<file path="src/rtl/seg7_pkg.sv">
// Shared definitions for the seven-segment scan reader and the segment encoder drivers.
// Glyph table is active-high gfedcba; both ends index it by hex value.
package seg7_pkg;

    localparam int SEG_A  = 0;
    localparam int SEG_B  = 1;
    localparam int SEG_C  = 2;
    localparam int SEG_D  = 3;
    localparam int SEG_E  = 4;
    localparam int SEG_F  = 5;
    localparam int SEG_G  = 6;
    localparam int SEG_DP = 7;

    localparam logic [6:0] GLYPH_TABLE [0:15] = '{
        7'h3F, 7'h06, 7'h5B, 7'h4F, 7'h66, 7'h6D, 7'h7D, 7'h07,
        7'h7F, 7'h6F, 7'h77, 7'h7C, 7'h39, 7'h5E, 7'h79, 7'h71
    };

    typedef enum logic [1:0] {
        IDLE  = 2'd0,
        DWELL = 2'd1,
        HELD  = 2'd2
    } reader_state_t;

    // Caller guarantees a one-hot input; the highest set bit wins otherwise.
    function automatic logic [1:0] onehot_to_idx(input logic [3:0] oh);
        logic [1:0] idx;
        idx = '0;
        for (int i = 0; i < 4; i++) begin
            if (oh[i]) begin
                idx = 2'(i);
            end
        end
        return idx;
    endfunction

endpackage

</file>
<file path="src/rtl/seg7_glyph_decode.sv">
// Combinational 7-bit segment pattern to hex nibble lookup, no latency, no backpressure.
// o_hit is low when the pattern matches no glyph; o_nibble is then 0.
module seg7_glyph_decode
    import seg7_pkg::*;
(
    input  logic [6:0] i_pattern,
    output logic       o_hit,
    output logic [3:0] o_nibble
);

    always_comb begin
        o_hit    = 1'b0;
        o_nibble = 4'd0;
        for (int i = 0; i < 16; i++) begin
            if (i_pattern == GLYPH_TABLE[i]) begin
                o_hit    = 1'b1;
                o_nibble = 4'(i);
            end
        end
    end

endmodule

</file>
<file path="src/rtl/seg7_scan_reader.sv">
// Rebuilds the 4-digit hex word from a scanned 7-segment bus; capture visible STABLE_CYCLES+1 edges after a pattern arrives.
// Passive observer: no backpressure, inputs are sampled every cycle.
module seg7_scan_reader
    import seg7_pkg::*;
#(
    parameter int STABLE_CYCLES    = 4,
    parameter int TIMEOUT_CYCLES   = 65536,
    parameter bit SEG_ACTIVE_LOW   = 1'b1,
    parameter bit DIGIT_ACTIVE_LOW = 1'b1
) (
    input  logic        clk,
    input  logic        rst,
    input  logic [7:0]  seg_in,
    input  logic [3:0]  digit_in,
    output logic [15:0] value,
    output logic [3:0]  dp_out,
    output logic [3:0]  digit_valid,
    output logic        frame_valid,
    output logic [15:0] frame_value,
    output logic        pattern_err,
    output logic        stale
);

    localparam int DW = $clog2(STABLE_CYCLES) + 1;
    localparam int TW = $clog2(TIMEOUT_CYCLES) + 1;
    localparam logic [DW-1:0] STABLE_LIM  = DW'(STABLE_CYCLES);
    localparam logic [TW-1:0] TIMEOUT_LIM = TW'(TIMEOUT_CYCLES);

    logic [7:0]    r_seg_q;
    logic [3:0]    r_dig_q;
    logic [11:0]   r_prev_sample;
    reader_state_t r_state;
    logic [DW-1:0] r_dwell;
    logic [TW-1:0] r_to_cnt;
    logic [3:0]    r_mask;
    logic [15:0]   r_value;
    logic [3:0]    r_dp;
    logic [3:0]    r_digit_valid;
    logic          r_frame_valid;
    logic [15:0]   r_frame_value;
    logic          r_pattern_err;
    logic          r_stale;

    logic [7:0]    w_seg_n;
    logic [3:0]    w_dig_n;
    logic [11:0]   w_sample;
    logic          w_selectable;
    logic          w_same;
    reader_state_t w_state_nxt;
    logic [DW-1:0] w_dwell_nxt;
    logic          w_capture;
    logic [1:0]    w_cap_idx;
    logic          w_hit;
    logic [3:0]    w_nibble;
    logic [15:0]   w_value_upd;
    logic [3:0]    w_mask_upd;

    // Internally 1 = lit / enabled regardless of board polarity.
    assign w_seg_n      = r_seg_q ^ {8{SEG_ACTIVE_LOW}};
    assign w_dig_n      = r_dig_q ^ {4{DIGIT_ACTIVE_LOW}};
    assign w_sample     = {w_dig_n, w_seg_n};
    assign w_selectable = $onehot(w_dig_n);
    assign w_same       = (w_sample == r_prev_sample);
    assign w_cap_idx    = onehot_to_idx(w_dig_n);

    seg7_glyph_decode u_decode (
        .i_pattern (w_seg_n[SEG_G:SEG_A]),
        .o_hit     (w_hit),
        .o_nibble  (w_nibble)
    );

    always_comb begin
        w_state_nxt = r_state;
        w_dwell_nxt = r_dwell;
        w_capture   = 1'b0;
        if (!w_selectable) begin
            w_state_nxt = IDLE;
            w_dwell_nxt = '0;
        end else if (!(r_state == HELD && w_same)) begin
            // Any change restarts the dwell on the new sample.
            w_dwell_nxt = (r_state == DWELL && w_same) ? r_dwell + DW'(1) : DW'(1);
            if (w_dwell_nxt == STABLE_LIM) begin
                w_capture   = 1'b1;
                w_state_nxt = HELD;
            end else begin
                w_state_nxt = DWELL;
            end
        end
    end

    always_comb begin
        w_value_upd = r_value;
        w_value_upd[{w_cap_idx, 2'b00} +: 4] = w_nibble;
        w_mask_upd  = r_mask | (4'b0001 << w_cap_idx);
    end

    always_ff @(posedge clk) begin
        if (rst) begin
            r_seg_q       <= '0;
            r_dig_q       <= '0;
            r_prev_sample <= '0;
            r_state       <= IDLE;
            r_dwell       <= '0;
            r_to_cnt      <= '0;
            r_mask        <= '0;
            r_value       <= '0;
            r_dp          <= '0;
            r_digit_valid <= '0;
            r_frame_valid <= 1'b0;
            r_frame_value <= '0;
            r_pattern_err <= 1'b0;
            r_stale       <= 1'b0;
        end else begin
            r_seg_q       <= seg_in;
            r_dig_q       <= digit_in;
            r_prev_sample <= w_sample;
            r_state       <= w_state_nxt;
            r_dwell       <= w_dwell_nxt;
            r_frame_valid <= 1'b0;
            r_pattern_err <= 1'b0;
            if (w_capture) begin
                r_to_cnt <= '0;
                r_stale  <= 1'b0;
                if (w_hit) begin
                    r_value                  <= w_value_upd;
                    r_dp[w_cap_idx]          <= w_seg_n[SEG_DP];
                    r_digit_valid[w_cap_idx] <= 1'b1;
                    if (w_mask_upd == 4'hF) begin
                        r_frame_valid <= 1'b1;
                        r_frame_value <= w_value_upd;
                        r_mask        <= '0;
                    end else begin
                        r_mask <= w_mask_upd;
                    end
                end else begin
                    r_digit_valid[w_cap_idx] <= 1'b0;
                    r_pattern_err            <= 1'b1;
                end
            end else if (r_to_cnt != TIMEOUT_LIM) begin
                // Saturates at the limit; stale side effects fire once on arrival.
                r_to_cnt <= r_to_cnt + TW'(1);
                if (r_to_cnt + TW'(1) == TIMEOUT_LIM) begin
                    r_stale       <= 1'b1;
                    r_digit_valid <= '0;
                    r_mask        <= '0;
                end
            end
        end
    end

    assign value       = r_value;
    assign dp_out      = r_dp;
    assign digit_valid = r_digit_valid;
    assign frame_valid = r_frame_valid;
    assign frame_value = r_frame_value;
    assign pattern_err = r_pattern_err;
    assign stale       = r_stale;

endmodule
</file>
<file path="config.mk">
export PLATFORM = ihp-sg13g2
export DESIGN_NAME = seg7_scan_reader
export DESIGN_NICKNAME = d
export VERILOG_FILES = /design/src/rtl/seg7_pkg.sv /design/src/rtl/seg7_glyph_decode.sv /design/src/rtl/seg7_scan_reader.sv
export SDC_FILE = /design/constraint.sdc
export NUM_CORES = 1
export LEC_CHECK = 0
export ABC_AREA = 1
export BUFFER_PORTS_ARGS = -buffer_cell sg13g2_buf_2
export CORE_UTILIZATION = 55
export CTS_BUF_LIST = sg13g2_buf_2 sg13g2_buf_4 sg13g2_buf_8
export CTS_CLUSTER_DIAMETER = 120
export DETAILED_ROUTE_END_ITERATION = 10
export PLACE_DENSITY = 0.78
export SLEW_MARGIN = 10
export SYNTH_ARGS = -nofsm -noshare
export SYNTH_HDL_FRONTEND = slang
export SYNTH_SLANG_ARGS = --single-unit
</file>
<file path="constraint.sdc">
create_clock -name clk -period 2.55 [get_ports clk]
set_clock_uncertainty 0.05 [all_clocks]
set_input_delay 0 -clock clk [delete_from_list [all_inputs] [get_ports clk]]
set_output_delay 0 -clock clk [all_outputs]
set_load 0.01 [all_outputs]
</file>
Word level (Yosys, flattened, before mapping)

Cells that the tools add are included.

Latch bits: 0
Bits in writable memories: 0
Input port bits: 14
Output and inout port bits: 43
Bits in read-only memories: 0
Flip-flop bits (word level): 93
Word-level logic and storage cells: 125
Memories: 0

Bitwise logic cells: 9
Add/subtract/negate cells: 6
Shift operators: 3
Equal/unequal tests: 25
Magnitude comparators: 2
Mux-type cells: 52
Div/mod/pow operators: 0
Reductions and logical operators: 14
Multipliers: 0

Operator list:

| kind                   | count |
|---|---|
| $eq 7x7->1 const B     | 12 |
| $mux 4                 | 15 |
| $mux 1                 | 24 |
| $add 17x1->17 const B  | 1 |
| $eq 17x17->1 const B   | 1 |
| $ne 17x17->1 const B   | 1 |
| $bwmux 16              | 1 |
| $shift 4x6->16 const A | 1 |
| $shiftx 4x6->16        | 1 |
| $mux 3                 | 5 |
| $eq 7x3->1 const B     | 2 |
| $eq 7x6->1 const B     | 2 |
| $eq 12x12->1           | 1 |
| $mux 2                 | 5 |
| $not 4->4              | 2 |
| $not 8->8              | 1 |
| $or 4x4->4             | 2 |
| $neg 4->6              | 1 |
| $reduce_and 2->1       | 3 |
| $reduce_and 3->1       | 2 |
| $reduce_or 2->1        | 3 |
| $add 1x1->2            | 2 |
| $and 4x4->4            | 1 |
| $bwmux 4               | 1 |
| 16 further kinds       | 21 |

Logic depth before layout (Yosys ltp)

Gate-level depths: netlist (run 1).

Word-level depth: 20
Mapped depth: 15
Depth with buffers taken out: 14

Hierarchy

A second synthesis (run 1) with hierarchy kept.

Cell total of the unflattened synthesis: 631
Area, all modules: 8,997.6 um^2

Modules (own cells, without submodules):

| module            | area an instance (um^2) | cells each | instances | sequential area each (um^2) |
|---|---|---|---|---|
| seg7_scan_reader  | 8,387.9                 | 557        | 1         | 4,556.0 |
| seg7_glyph_decode | 609.6                   | 74         | 1         | 0.0 |

Least setup slack after synthesis (run 1)

OpenSTA, ideal clock, no wires.

Path type: flip-flop to flip-flop
Start point: register r_seg_q[6]
End point: register r_value[12], in the netlist value[12]
Arrival time: 1.270 ns
Clock period less this slack: 1.442 ns
Data required time: 2.378 ns
Path buffers: 2
Stages on the path, launching flop included: 14
Slack: 1.108 ns
Library setup time: 0.122 ns
Cell sequence: dfrbpq_1 inv_1 nand2_1 nand2_1 nor2_1 nand2_1 nor2_2 nand4_1 nor2_2 nand2_2 buf_4 buf_8 o21ai_1 a21oi_1

Word-level cells in the longest chain between the ends: 19
Elaborated cells between the ends (all ways): 59
Classes of those cells: eq/ne: 18; shift: 1; mux: 36; bitwise: 1; reduce/logical: 3

RTL lines:

| element                                        | RTL line                                        | source |
|---|---|---|
| start, declared                                | seg7_scan_reader.sv:29                          | `logic [7:0] r_seg_q;` |
| start signal, assigned                         | seg7_scan_reader.sv:114                         | `r_seg_q <= seg_in;` |
| $not 8->8 (no line) (*)                        | --                                              |  |
| $eq 7x3->1 or $eq 7x6->1 (tied branches)       | seg7_glyph_decode.sv:15                         | `if (i_pattern == GLYPH_TABLE[i]) begin` |
| $mux 1                                         | seg7_glyph_decode.sv:15                         |  |
| $mux 2 or $mux 1 (tied branches) (2 in series) | seg7_glyph_decode.sv:15                         |  |
| $mux 3 or $mux 1 (tied branches) (4 in series) | seg7_glyph_decode.sv:15                         |  |
| $mux 4 or $mux 1 (tied branches) (8 in series) | seg7_glyph_decode.sv:15                         |  |
| $shiftx 4x6->16 or $mux 1 (tied branches)      | seg7_scan_reader.sv:93, seg7_glyph_decode.sv:15 |  |
| $bwmux 16 or $reduce_and 2->1 (tied branches)  | --                                              |  |
| end signal, assigned                           | seg7_scan_reader.sv:125                         | `r_value <= w_value_upd;` |
| end, declared                                  | seg7_scan_reader.sv:36                          | `logic [15:0] r_value;` |

Every way passes the cells marked *; elsewhere a longest branch is shown, timed or not.
A chain may end at the register's enable or synchronous reset.

Final worst setup path (run 1)

Start point: register r_seg_q[4]
End point: register r_frame_value[8], in the netlist frame_value[8]

Word-level cells in the longest chain between the ends: 19
Elaborated cells between the ends (all ways): 59
Classes of those cells: eq/ne: 18; shift: 1; mux: 36; bitwise: 1; reduce/logical: 3

RTL lines:

| element                                        | RTL line                                        | source |
|---|---|---|
| $not 8->8 (no line) (*)                        | --                                              |  |
| $eq 7x3->1 or $eq 7x6->1 (tied branches)       | seg7_glyph_decode.sv:15                         |  |
| $mux 1                                         | seg7_glyph_decode.sv:15                         |  |
| $mux 2 or $mux 1 (tied branches) (2 in series) | seg7_glyph_decode.sv:15                         |  |
| $mux 3 or $mux 1 (tied branches) (4 in series) | seg7_glyph_decode.sv:15                         |  |
| $mux 4 or $mux 1 (tied branches) (8 in series) | seg7_glyph_decode.sv:15                         |  |
| $shiftx 4x6->16 or $mux 1 (tied branches)      | seg7_scan_reader.sv:93, seg7_glyph_decode.sv:15 |  |
| $bwmux 16 or $reduce_and 3->1 (tied branches)  | --                                              |  |
| end signal, assigned                           | seg7_scan_reader.sv:130                         | `r_frame_value <= w_value_upd;` |
| end, declared                                  | seg7_scan_reader.sv:40                          | `logic [15:0] r_frame_value;` |

Marks and branches as above.

==> summary.txt, run 1 <==
Drt
  • Pre-antenna DRT Iters: 4
  • Post-route DRC: 0
  • Via-to-Cell Ratio: 5.30
  • Drt first-iter violations: 188
  • Detail Route Antenna Nets: 0
  • Total number of vias: 3972
  • Routed wire per std cell: 19.4 um
  • DRT Wirelength: 14.6 mm

Clock tree
  • PostCTS Resize Cnt: 0
  • Max clock buf depth: 2
  • Cts hold-fix bufs: 13
  • # H-tree levels: 4
  • Num CTS Buffers: 17
  • Clock slew at reported path FFs: 0.04 ns
  • CTS Root Cell: buf_4
  • # clock sinks: 93
  • CTS tree: done
  • Worst skew pair latency: 0.34 ns
  • Setup repair bufs after CTS: 0

Floorplan
  • Die Y: 159 um
  • Die width: 159 um
  • Tapcells: 0
  • Die area: 25400 um2
  • Initial core utilization: 56.8%
  • Boundary Pins: 57
  • Placement Rows: 32
  • Core area: 15000 um2

Synth
  • Syn. warnings: 1
  • Post-synthesis sequential element count: 93
  • Most frequent cell after synthesis: nor2_1
  • Leading post-synthesis cells by cell area: dfrbpq_1, nor2_1, nand2_1, nor3_1, a21oi_1
  • Synth cell types: 29
  • Register area share after synthesis: 53.6%
  • Synth cell count leaders: nor2_1, dfrbpq_1, nand2_1
  • Multiplexer share of the synthesized area: 0%
  • Synth Flop Type: dfrbpq_1
  • Largest area contributor in the netlist: dfrbpq_1
  • Post-synthesis xor/xnor area fraction: 1.71%
  • Mapped Cells: 568
  • Simple-gate share of the synthesized area: 30.7%
  • Complex-gate fraction of the synthesized area: 6.74%
  • Average size of a mapped cell: 15.0 um2
  • Post-synthesis cell area: 8500 um2
  • Main combinational cell family by area after synthesis: simple AND/OR/NAND/NOR gates
  • Post-synth top area share: 53.6%

Status
  • Failing checks: fanout limit
  • Status: complete, but fails checks

STA
  • Fin Setup TNS: 0 ns
  • Final worst-path cycle share: 79.4%
  • Finish-stage setup viols: 0
  • Crit path time final: 2.03 ns
  • Top achievable clock speed: 0.494 GHz
  • Fin. max-slew vios: 0
  • Pins over their fanout limit: 1
  • RSZ-0062 raised after global routing: no
  • Fin. Hold Viols: 0
  • Worst hold slack: 0.134 ns
  • Max_slew headroom: 86.3%
  • Actual slew at the worst max-slew pin: 0.342 ns

Power and ir drop
  • Peak supply drop: 4020 uV
  • Total design power: 2.97 mW
  • Static leakage: 346 nW
  • PD cells: 292 nW/um2

Final layout
  • Nets@finish: 762
  • Share of post-route cells with drive strength above 1: 11.5%
  • Area growth syn-to-layout: 19.7%
  • Number of diodes: 0

Worst hold path
  • HP Class: primary input to flop

Critical path
  • Top cell by count, worst path: buf_1
  • CP max stage cell: nand4_1
  • Critical Path Fanout Max: 8
  • Crit path largest cell delay: 0.25 ns
  • CP startpoint kind: flop
  • Worst Setup End Kind: flop
  • CP Data Required Time: 2.72 ns
  • Critical path type: flop to flop
  • CP arrival: 2.19 ns
  • CP cell instances: buf_1 -> o21ai_1 -> nor2_1 -> nand2_1 -> nor2_2 -> nand4_1 -> nor2_2 -> nand2_2 -> buf_1 -> buf_1 -> buf_1 -> nor3_1 -> nor3_1

Flow run
  • Max-Cap Viols: 0

GRT
  • Grt total ovfl: 0
  • Initial antenna violation count: 0
  • Vias in the first global route: 3961
  • First-pass GRT wire length: 24.2 mm
  • Largest net degree at the start of global routing: 17
  • GR Util All Layers: 8.13%

Placement
  • Number of port buffers: 56
  • Post-DP HPWL: 11.6 mm
  • GPL Wtd Cong: 0.497
-- state kept, by name, summed over array words and instances, names as in the netlist --
| signal | count |
|---|---|
| r_mask | 4 |
| frame_valid | 1 |
| value | 16 |
| r_seg_q | 8 |
| r_to_cnt | 17 |
| frame_value | 16 |
| r_prev_sample | 12 |
| dp_out | 4 |
| r_dig_q | 4 |
| r_dwell | 3 |
| digit_valid | 4 |
| r_state | 2 |
| pattern_err | 1 |
| stale | 1 |
-- report_power, final --
part	internal [mW]	switching [mW]	total, mW
logic	0.0527	0.0776	0.130
clock network	0.477	0.353	0.831
registers	1.99	0.0141	2.01
-- per-stage QoR --
step / setup slack, ns / instances / instance area (um2) / utilization (%)
after floorplan: 1.11 / 660 / 9170 / -
after global placement: 0.642 / 716 / 9560 / 63.8
after detailed placement: 0.530 / 716 / 9560 / 63.8
after CTS: 0.518 / 749 / 10200 / 68.0
after global routing: 0.236 / 749 / 10200 / 68.0
final: 0.525 / 749 / 10200 / 68.0
-- cells by family (layout without fill, tap and decap cells) --
group                     Yosys count  after routing
other                               1             93
DFF                                93             93
xor gates and xnor gates           10             10
AOI/OAI and AO/OA                  63             63
and+or+nand+nor                   320            320
buffers and inverters              81            170
-- layer usage --
metal | part of all wire, % | wire (um) | GRT usage, %
Metal2 | 54 | 7820 | 21.7
Metal4 | 4.2 | 618 | 0.0355
Metal5 | 0 | 0 | 0
Metal3 | 42 | 6110 | 11.9
-- placed cells by master, fill, tap and decap left out --
master / netlist / final
nor2b_2: 2 / 2
or2_1: 2 / 2
nor3_2: 1 / 1
buf_4: 8 / 1
and3_1: 2 / 2
and2_1: 1 / 1
a21oi_1: 40 / 40
nand2_2: 4 / 4
dfrbpq_1: 93 / 93
dlygate4sd3_1: 0 / 13
xor2_1: 4 / 4
o21ai_1: 22 / 22
nor2_2: 5 / 5
nand2b_1: 12 / 12
nand3b_1: 4 / 4
xnor2_1: 6 / 6
inv_1: 54 / 57
a22oi_1: 1 / 1
nor4_1: 3 / 3
nor3_1: 42 / 42
nand3_1: 15 / 15
buf_1: 9 / 26
nor2b_1: 25 / 25
buf_2: 6 / 56
tiehi: 1 / 93
nand4_1: 5 / 5
buf_8: 3 / 16
inv_2: 1 / 1
nand2_1: 90 / 90
nor2_1: 107 / 107
-- area by class of cell --
| type | instances | area (um2) |
|---|---|---|
| Multi-Input combinational cell | 393 | 3330 |
| Fill cell | 758 | 4800 |
| Timing Repair Buffer | 95 | 909 |
| Sequential cell | 93 | 4560 |
| Tie cell | 93 | 675 |
| Clock buffer | 17 | 392 |
| Inverter | 55 | 301 |
| Clock inverter | 3 | 16.3 |
-- critical path, delay by kind of cell (launching register included) --
| kind | cells | cell delay, ns |
|---|---|---|
| AND/OR/NAND/NOR | 8 | 0.99 |
| AO/OA/AOI/OAI | 1 | 0.10 |
| buffers and inverters | 4 | 0.57 |
| flip-flops | 1 | 0.18 |
-- worst paths after layout --
check                         from                     endpoint  slack (ns)  cells past startpoint
max          r_seg_q[4]$_SDFF_PP0_  frame_value[8]$_SDFFE_PP0P_        0.52                     13
min                    digit_in[0]        r_dig_q[0]$_SDFF_PP0_        0.13                      3
max reg2reg  r_seg_q[4]$_SDFF_PP0_  frame_value[8]$_SDFFE_PP0P_        0.52                     13
min reg2reg  r_seg_q[4]$_SDFF_PP0_  r_prev_sample[4]$_SDFF_PP0_        0.21                      1
Power figures use the tool's default switching activity.
==> run 2, diff against run 1 <==
--- a/config.mk
+++ b/config.mk
@@ -5,13 +5,13 @@
 export SDC_FILE = /design/constraint.sdc
 export NUM_CORES = 1
 export LEC_CHECK = 0
-export ABC_AREA = 1
+export ABC_AREA = 0
 export BUFFER_PORTS_ARGS = -buffer_cell sg13g2_buf_2
 export CORE_UTILIZATION = 55
 export CTS_BUF_LIST = sg13g2_buf_2 sg13g2_buf_4 sg13g2_buf_8
 export CTS_CLUSTER_DIAMETER = 120
 export DETAILED_ROUTE_END_ITERATION = 10
-export PLACE_DENSITY = 0.78
+export PLACE_DENSITY = 0.77
 export SLEW_MARGIN = 10
 export SYNTH_ARGS = -nofsm -noshare
 export SYNTH_HDL_FRONTEND = slang
==> constraint.sdc (replaced) <==
create_clock -name clk -period 1.89 [get_ports clk]
set_clock_uncertainty 0.05 [all_clocks]
set_input_delay 0 -clock clk [delete_from_list [all_inputs] [get_ports clk]]
set_output_delay 0 -clock clk [all_outputs]
set_load 0.01 [all_outputs]
==> run 2 against run 1 <==
Compared with the run above: the run still ends with fanout limit unresolved; critical path type unchanged; critical endpoint is now value[10]$_SDFFE_PP0P_; synthesized cell count down 8.8%; largest power group unchanged; register-to-register slack worse by 0.39 ns; fmax up 15%; wire length up 3.0%; clock power up 35%; setup slack worse by 0.39 ns; critical path depth down 4; total power up 36%.
==> summary.txt, run 2 <==
Floorplan
  • Placement Rows: 33
  • Core area: 15900 um2
  • Die Y: 163 um
  • Die area: 26500 um2
  • Tapcells: 0
  • Initial core utilization: 56.5%
  • Die width: 163 um
  • Boundary Pins: 57

Clock tree
  • CTS tree: done
  • # H-tree levels: 4
  • Clock slew at reported path FFs: 0.04 ns
  • Max clock buf depth: 2
  • Num CTS Buffers: 17
  • # clock sinks: 93
  • Worst skew pair latency: 0.34 ns
  • CTS Root Cell: buf_4

GRT
  • First-pass GRT wire length: 25.0 mm
  • GR Util All Layers: 8.04%
  • Vias in the first global route: 4095
  • Initial antenna violation count: 0
  • Grt total ovfl: 0
  • Largest net degree at the start of global routing: 17

Synth
  • Leading post-synthesis cells by cell area: dfrbpq_1, o21ai_1, xor2_1, nor2_1, nand2_1
  • Synth cell count leaders: dfrbpq_1, nor2_1, o21ai_1
  • Average size of a mapped cell: 17.3 um2
  • Multiplexer share of the synthesized area: 0.404%
  • Synth Flop Type: dfrbpq_1
  • Post-synthesis xor/xnor area fraction: 4.69%
  • Most frequent cell after synthesis: dfrbpq_1
  • Post-synthesis sequential element count: 93
  • Mapped Cells: 518
  • Syn. warnings: 1
  • Complex-gate fraction of the synthesized area: 11.8%
  • Post-synth top area share: 50.8%
  • Post-synthesis cell area: 8970 um2
  • Largest area contributor in the netlist: dfrbpq_1
  • Main combinational cell family by area after synthesis: simple AND/OR/NAND/NOR gates
  • Simple-gate share of the synthesized area: 24.4%
  • Register area share after synthesis: 50.8%
  • Synth cell types: 35

Power and ir drop
  • Switching share of power: 15.3%
  • Clock power share: 27.9%
  • Internal cell power: 3.41 mW
  • Static leakage: 389 nW
  • Combinational Power Share: 4.7%
  • Peak supply drop: 5350 uV
  • P_sw: 618 uW
  • PD cells: 382 nW/um2
  • Flop pwr share: 67.4%

Critical path
  • Critical path type: flop to flop
  • CP arrival: 1.92 ns
  • CP Data Required Time: 2.05 ns
  • CP startpoint kind: flop
  • Worst Setup End Kind: flop
  • Critical Path Fanout Max: 8
  • Worst Reg-to-Reg Cells: 9

STA
  • Finish-stage setup viols: 0
  • Final worst-path cycle share: 93.1%
  • Top achievable clock speed: 0.568 GHz
  • Max_slew headroom: 82.4%
  • RSZ-0062 raised after global routing: no
  • Fin. max-slew vios: 0
  • Crit path time final: 1.76 ns
  • Pins over their fanout limit: 1
  • Actual slew at the worst max-slew pin: 0.441 ns
  • Fin Setup TNS: 0 ns
  • Fin. Hold Viols: 0

Drt
  • Post-route DRC: 0
  • Detail Route Antenna Nets: 0
  • Total number of vias: 3995
  • Wire length on Metal4: 418 um
  • Via-to-Cell Ratio: 5.64
  • Metal3 wire length: 6.16 mm
  • Wire length on Metal2: 8.41 mm
  • Pre-antenna DRT Iters: 4
  • Routed wire per std cell: 21.2 um
  • Drt first-iter violations: 192
  • DRT Wirelength: 15.0 mm

Placement
  • GPL Wtd Cong: 0.473
  • Placed instance count: 674
  • Post-DP HPWL: 11.6 mm
  • Number of port buffers: 56
  • Placed cell areas: 9900 um2

Worst hold path
  • HP Class: primary input to flop
  • Cell count of the worst hold path: 3

Status
  • Failing checks: fanout limit
  • Status: complete, but fails checks

Final layout
  • Largest register FFs: 17
  • Reg with most FFs: r_to_cnt
  • Share of post-route cells with drive strength above 1: 16.8%
  • Post-route cell area: 10500 um2
  • Post-route insts no fill: 708
  • Commonest non-fill, non-tap cells in the layout: dfrbpq_1, tiehi, buf_2
  • Nets@finish: 721
  • Number of diodes: 0
  • Area growth syn-to-layout: 17.5%

Flow run
  • Max-Cap Viols: 0
[run 2: cell count changes in the layout (fill, tap and decap cells not counted), sizes merged, moves of 19 or more]
cell / previous run / this run
buf: 99 / 126
nor3: 43 / 9
xor2: 4 / 23
o21ai: 22 / 45
nand2: 94 / 57
nor2: 112 / 45
inv: 58 / 12
[run 2: power by group through the flow]
| stage | logic [mW] | clock network (mW) | registers [mW] |
|---|---|---|---|
| finish | 0.189 | 1.12 | 2.71 |
| global route | 0.213 | 1.22 | 2.71 |
| CTS | 0.183 | 1.15 | 2.71 |
| detailed placement | 0.166 | 0 | 2.74 |
| global placement | 0.162 | 0 | 2.74 |
| floorplan | 0.161 | 0 | 2.73 |
[run 2: final timing paths]
path | slack (ns) | from | end
setup / recovery | 0.13 | r_seg_q[6]$_SDFF_PP0_ | value[10]$_SDFFE_PP0P_
hold / removal | 0.14 | digit_in[1] | r_dig_q[1]$_SDFF_PP0_
hold reg to reg | 0.22 | r_seg_q[6]$_SDFF_PP0_ | r_prev_sample[6]$_SDFF_PP0_
setup reg to reg | 0.13 | r_seg_q[6]$_SDFF_PP0_ | value[10]$_SDFFE_PP0P_
[run 2: through the flow]
stage | setup WS, ns | utilization (%) | hold WS [ns] | power, mW
2_1_floorplan | 0.214 | - | 0.0401 | 2.89
3_3_place_gp | 0.105 | 62.4 | 0.103 | 2.90
3_5_place_dp | 0.0766 | 62.4 | 0.104 | 2.91
4_1_cts | 0.0395 | 66.3 | 0.114 | 4.05
5_1_grt | 0.00866 | 66.4 | 0.114 | 4.15
6_report | 0.130 | 66.4 | 0.136 | 4.03
[run 2: metal layers]
layer	share of wire, %	track usage (%)
Metal5	0	0
Metal3	41	11.5
Metal4	2.8	0
Metal2	56	21.9
[run 2: final cells by class]
type | count | area [um2]
clock buffers | 17 | 392
clock inverters | 3 | 16.3
fillers | 788 | 5330
inverters | 9 | 49.0
multi-input cells | 371 | 3710
flip-flops and latches | 93 | 4560
tie cells | 93 | 675
repair buffers | 122 | 1140
[run 2: repair_timing]
action / 4_1_cts / 5_1_grt
setup buffers: 0 / 1
endpoints found under the hold margin: 25 / 0
hold buffers: 13 / 0
gates resized for setup: 0 / 3
setup endpoints to repair: 0 / 42
[run 2: logic make-up after synthesis]
kind of cell / after synthesis
simple gates: 237
compound gates: 103
flops: 93
buf+inv: 53
xor+xnor: 29
mux: 2
other cells: 1
[run 2: critical path, cell delays in order (launching register included)]
cell	delay, ns
dfrbpq_1	0.19
buf_2	0.12
nor3_1	0.20
nand4_1	0.17
a21o_1	0.16
and4_1	0.14
or2_1	0.22
buf_2	0.16
or3_1	0.16
a21oi_1	0.08
==> run 3, diff against run 2 <==
--- a/config.mk
+++ b/config.mk
@@ -11,8 +11,9 @@
 export CTS_BUF_LIST = sg13g2_buf_2 sg13g2_buf_4 sg13g2_buf_8
 export CTS_CLUSTER_DIAMETER = 120
 export DETAILED_ROUTE_END_ITERATION = 10
-export PLACE_DENSITY = 0.77
+export PLACE_DENSITY = 0.78
 export SLEW_MARGIN = 10
 export SYNTH_ARGS = -nofsm -noshare
 export SYNTH_HDL_FRONTEND = slang
+export SYNTH_HIERARCHICAL = 1
 export SYNTH_SLANG_ARGS = --single-unit
==> run 3 against run 2 <==
Compared with the run above: the run still ends with fanout limit unresolved; core utilization up 1.2 points; critical path depth increased by 3; non-clock buffer count down 6; sequential share of layout area fell by 0.30 points; die area down 1.7%; fmax up 2.0%; wire length down 2.3%; via count down 4.3%; cell count fell by 1.6%; count of clock-buffer cells in the layout is the same.
==> summary.txt, run 3 <==
Status
  • Status: complete, but fails checks
  • Failing checks: fanout limit

Drt
  • Metal3 wire length: 6.21 mm
  • Total number of vias: 3824
  • DRT Wirelength: 14.6 mm
  • Via-to-Cell Ratio: 5.49
  • Post-route DRC: 0
  • Routed wire per std cell: 21.0 um
  • Drt first-iter violations: 242
  • Wire length on Metal4: 470 um
  • Detail Route Antenna Nets: 0
  • Wire length on Metal2: 7.96 mm
  • Pre-antenna DRT Iters: 4

Power and ir drop
  • PD cells: 381 nW/um2
  • Peak supply drop: 6160 uV
  • Static leakage: 372 nW

GRT
  • Vias in the first global route: 3905
  • Initial antenna violation count: 0
  • Largest net degree at the start of global routing: 17
  • GR Util All Layers: 7.79%
  • First-pass GRT wire length: 23.7 mm
  • Grt total ovfl: 0

STA
  • Worst hold slack: 0.138 ns
  • Actual slew at the worst max-slew pin: 0.326 ns
  • Crit path time final: 1.73 ns
  • Setup ws final: 0.165 ns
  • Fin. max-slew vios: 0
  • Finish-stage setup viols: 0
  • Final worst-path cycle share: 91.3%
  • Pins over their fanout limit: 1
  • Fin. Hold Viols: 0
  • Top achievable clock speed: 0.580 GHz
  • Max_slew headroom: 87.0%

Final layout
  • Largest register FFs: 17
  • Commonest non-fill, non-tap cells in the layout: dfrbpq_1, tiehi, buf_2
  • Nets@finish: 710
  • Area growth syn-to-layout: 20.8%
  • Number of diodes: 0
  • Post-route insts no fill: 697
  • Reg with most FFs: r_to_cnt
  • Share of post-route cells with drive strength above 1: 17.5%

Synth
  • Most frequent cell after synthesis: dfrbpq_1
  • Syn. warnings: 4
  • Post-synthesis cell area: 8780 um2
  • Post-synthesis sequential element count: 93
  • Register area share after synthesis: 51.9%
  • Largest area contributor in the netlist: dfrbpq_1
  • Post-synth top area share: 51.9%
  • Mapped Cells: 499
  • Synth Flop Type: dfrbpq_1
  • Synth cell count leaders: dfrbpq_1, nor2_1, nand2b_1
  • Leading post-synthesis cells by cell area: dfrbpq_1, nor2_1, nand2b_1, a21oi_1, xor2_1
  • Synth cell types: 37
  • Average size of a mapped cell: 17.6 um2

Floorplan
  • Initial core utilization: 56.0%
  • Die area: 26000 um2
  • Tapcells: 0
  • Core area: 15700 um2
  • Placement Rows: 33
  • Die Y: 161 um
  • Boundary Pins: 57
  • Die width: 161 um

Clock tree
  • # H-tree levels: 4
  • Max clock buf depth: 2
  • Num CTS Buffers: 17
  • CTS Root Cell: buf_4
  • # clock sinks: 93
  • Clock slew at reported path FFs: 0.04 ns
  • Worst skew pair latency: 0.33 ns
  • CTS tree: done

Worst hold path
  • HP Class: primary input to flop

Placement
  • Placed instance count: 656
  • Post-DP HPWL: 11.2 mm
  • GPL Wtd Cong: 0.503
  • Post-placement setup slack: -0.00329 ns
  • Number of port buffers: 56

Critical path
  • CP startpoint kind: flop
  • CP Data Required Time: 2.05 ns
  • Worst Setup End Kind: flop
  • Critical path type: flop to flop
  • Critical Path Fanout Max: 8
  • CP arrival: 1.88 ns
  • Flop2flop setup slack: 0.16 ns

Flow run
  • Max-Cap Viols: 0
==> run 3: cell types whose count changed in the layout (fill, tap and decap cells not counted), moves of 10 or more <==
cell,previous run,this run
o21ai_1,45,16
nand2b_1,24,43
mux2_1,2,17
nor2_1,45,60
or3_1,13,2
nand3_1,19,9
==> run 3: logic make-up after synthesis <==
family / after synthesis / synth area share, %
and+or+nand+nor: 247 / 26.3
buffers and inverters: 41 / 5.23
other: 1 / 0.0826
xor gates and xnor gates: 31 / 5.12
AOI/OAI and AO/OA: 69 / 7.83
DFF: 93 / 51.9
muxes: 17 / 3.51
==> run 3: report_power, final <==
group | switching, mW | internal, mW | total [mW]
logic | 0.125 | 0.0891 | 0.215
registers | 0.0190 | 2.69 | 2.71
clock network | 0.472 | 0.643 | 1.11
total | 0.616 | 3.42 | 4.04
==> run 3: layout make-up <==
class | instances | area (um2)
clock buffers | 17 | 392
clock inverters | 3 | 16.3
fillers | 773 | 5080
inverters | 11 | 78.0
multi-input cells | 364 | 3760
flip-flops and latches | 93 | 4560
tie cells | 93 | 675
repair buffers | 116 | 1130
==> run 3: final timing paths <==
kind                                       startpoint  cells past startpoint                           to
worst max-delay path            r_seg_q[5]$_SDFF_PP0_                     12        value[7]$_SDFFE_PP0P_
worst min-delay path                        seg_in[7]                      3        r_seg_q[7]$_SDFF_PP0_
worst max register to register  r_seg_q[5]$_SDFF_PP0_                     12        value[7]$_SDFFE_PP0P_
worst min register to register  r_seg_q[1]$_SDFF_PP0_                      1  r_prev_sample[1]$_SDFF_PP0_
==> run 3: repair_timing <==
action | CTS | global route
endpoints found under the setup margin | 8 | 36
pin swaps | 0 | 3
endpoints found under the hold margin | 27 | 0
setup buffers | 0 | 6
hold buffers | 15 | 0
gates resized for setup | 2 | 15
==> run 3: stage by stage <==
step,utilization (%),cell area (um2),total power [mW],setup TNS (ns)
global route,67.6,10600,4.16,-0.00469
CTS,67.1,10500,4.05,0
detailed placement,62.9,9860,2.92,-0.00329
global placement,62.9,9860,2.91,0
finish,67.6,10600,4.04,0
floorplan,-,9450,2.88,0
==> run 3: critical path, stage by stage, from the launching register on <==
cell and delay, ns:
dfrbpq_1 0.21, inv_2 0.06, nand2b_2 0.14, or4_1 0.18, a21oi_1 0.08, o21ai_1 0.09, nand3b_1 0.08, inv_2 0.07
buf_1 0.09, nor4_2 0.17, buf_1 0.21, nand2b_1 0.12, a21oi_2 0.05
==> run 3: per-layer routing <==
metal,up-vias,share of wire [%],global-route usage [%]
Metal5,-,0,0
Metal4,0,3.2,0.175
Metal3,86,42,11.8
Metal2,1697,54,20.2
Metal1,2041,-,-
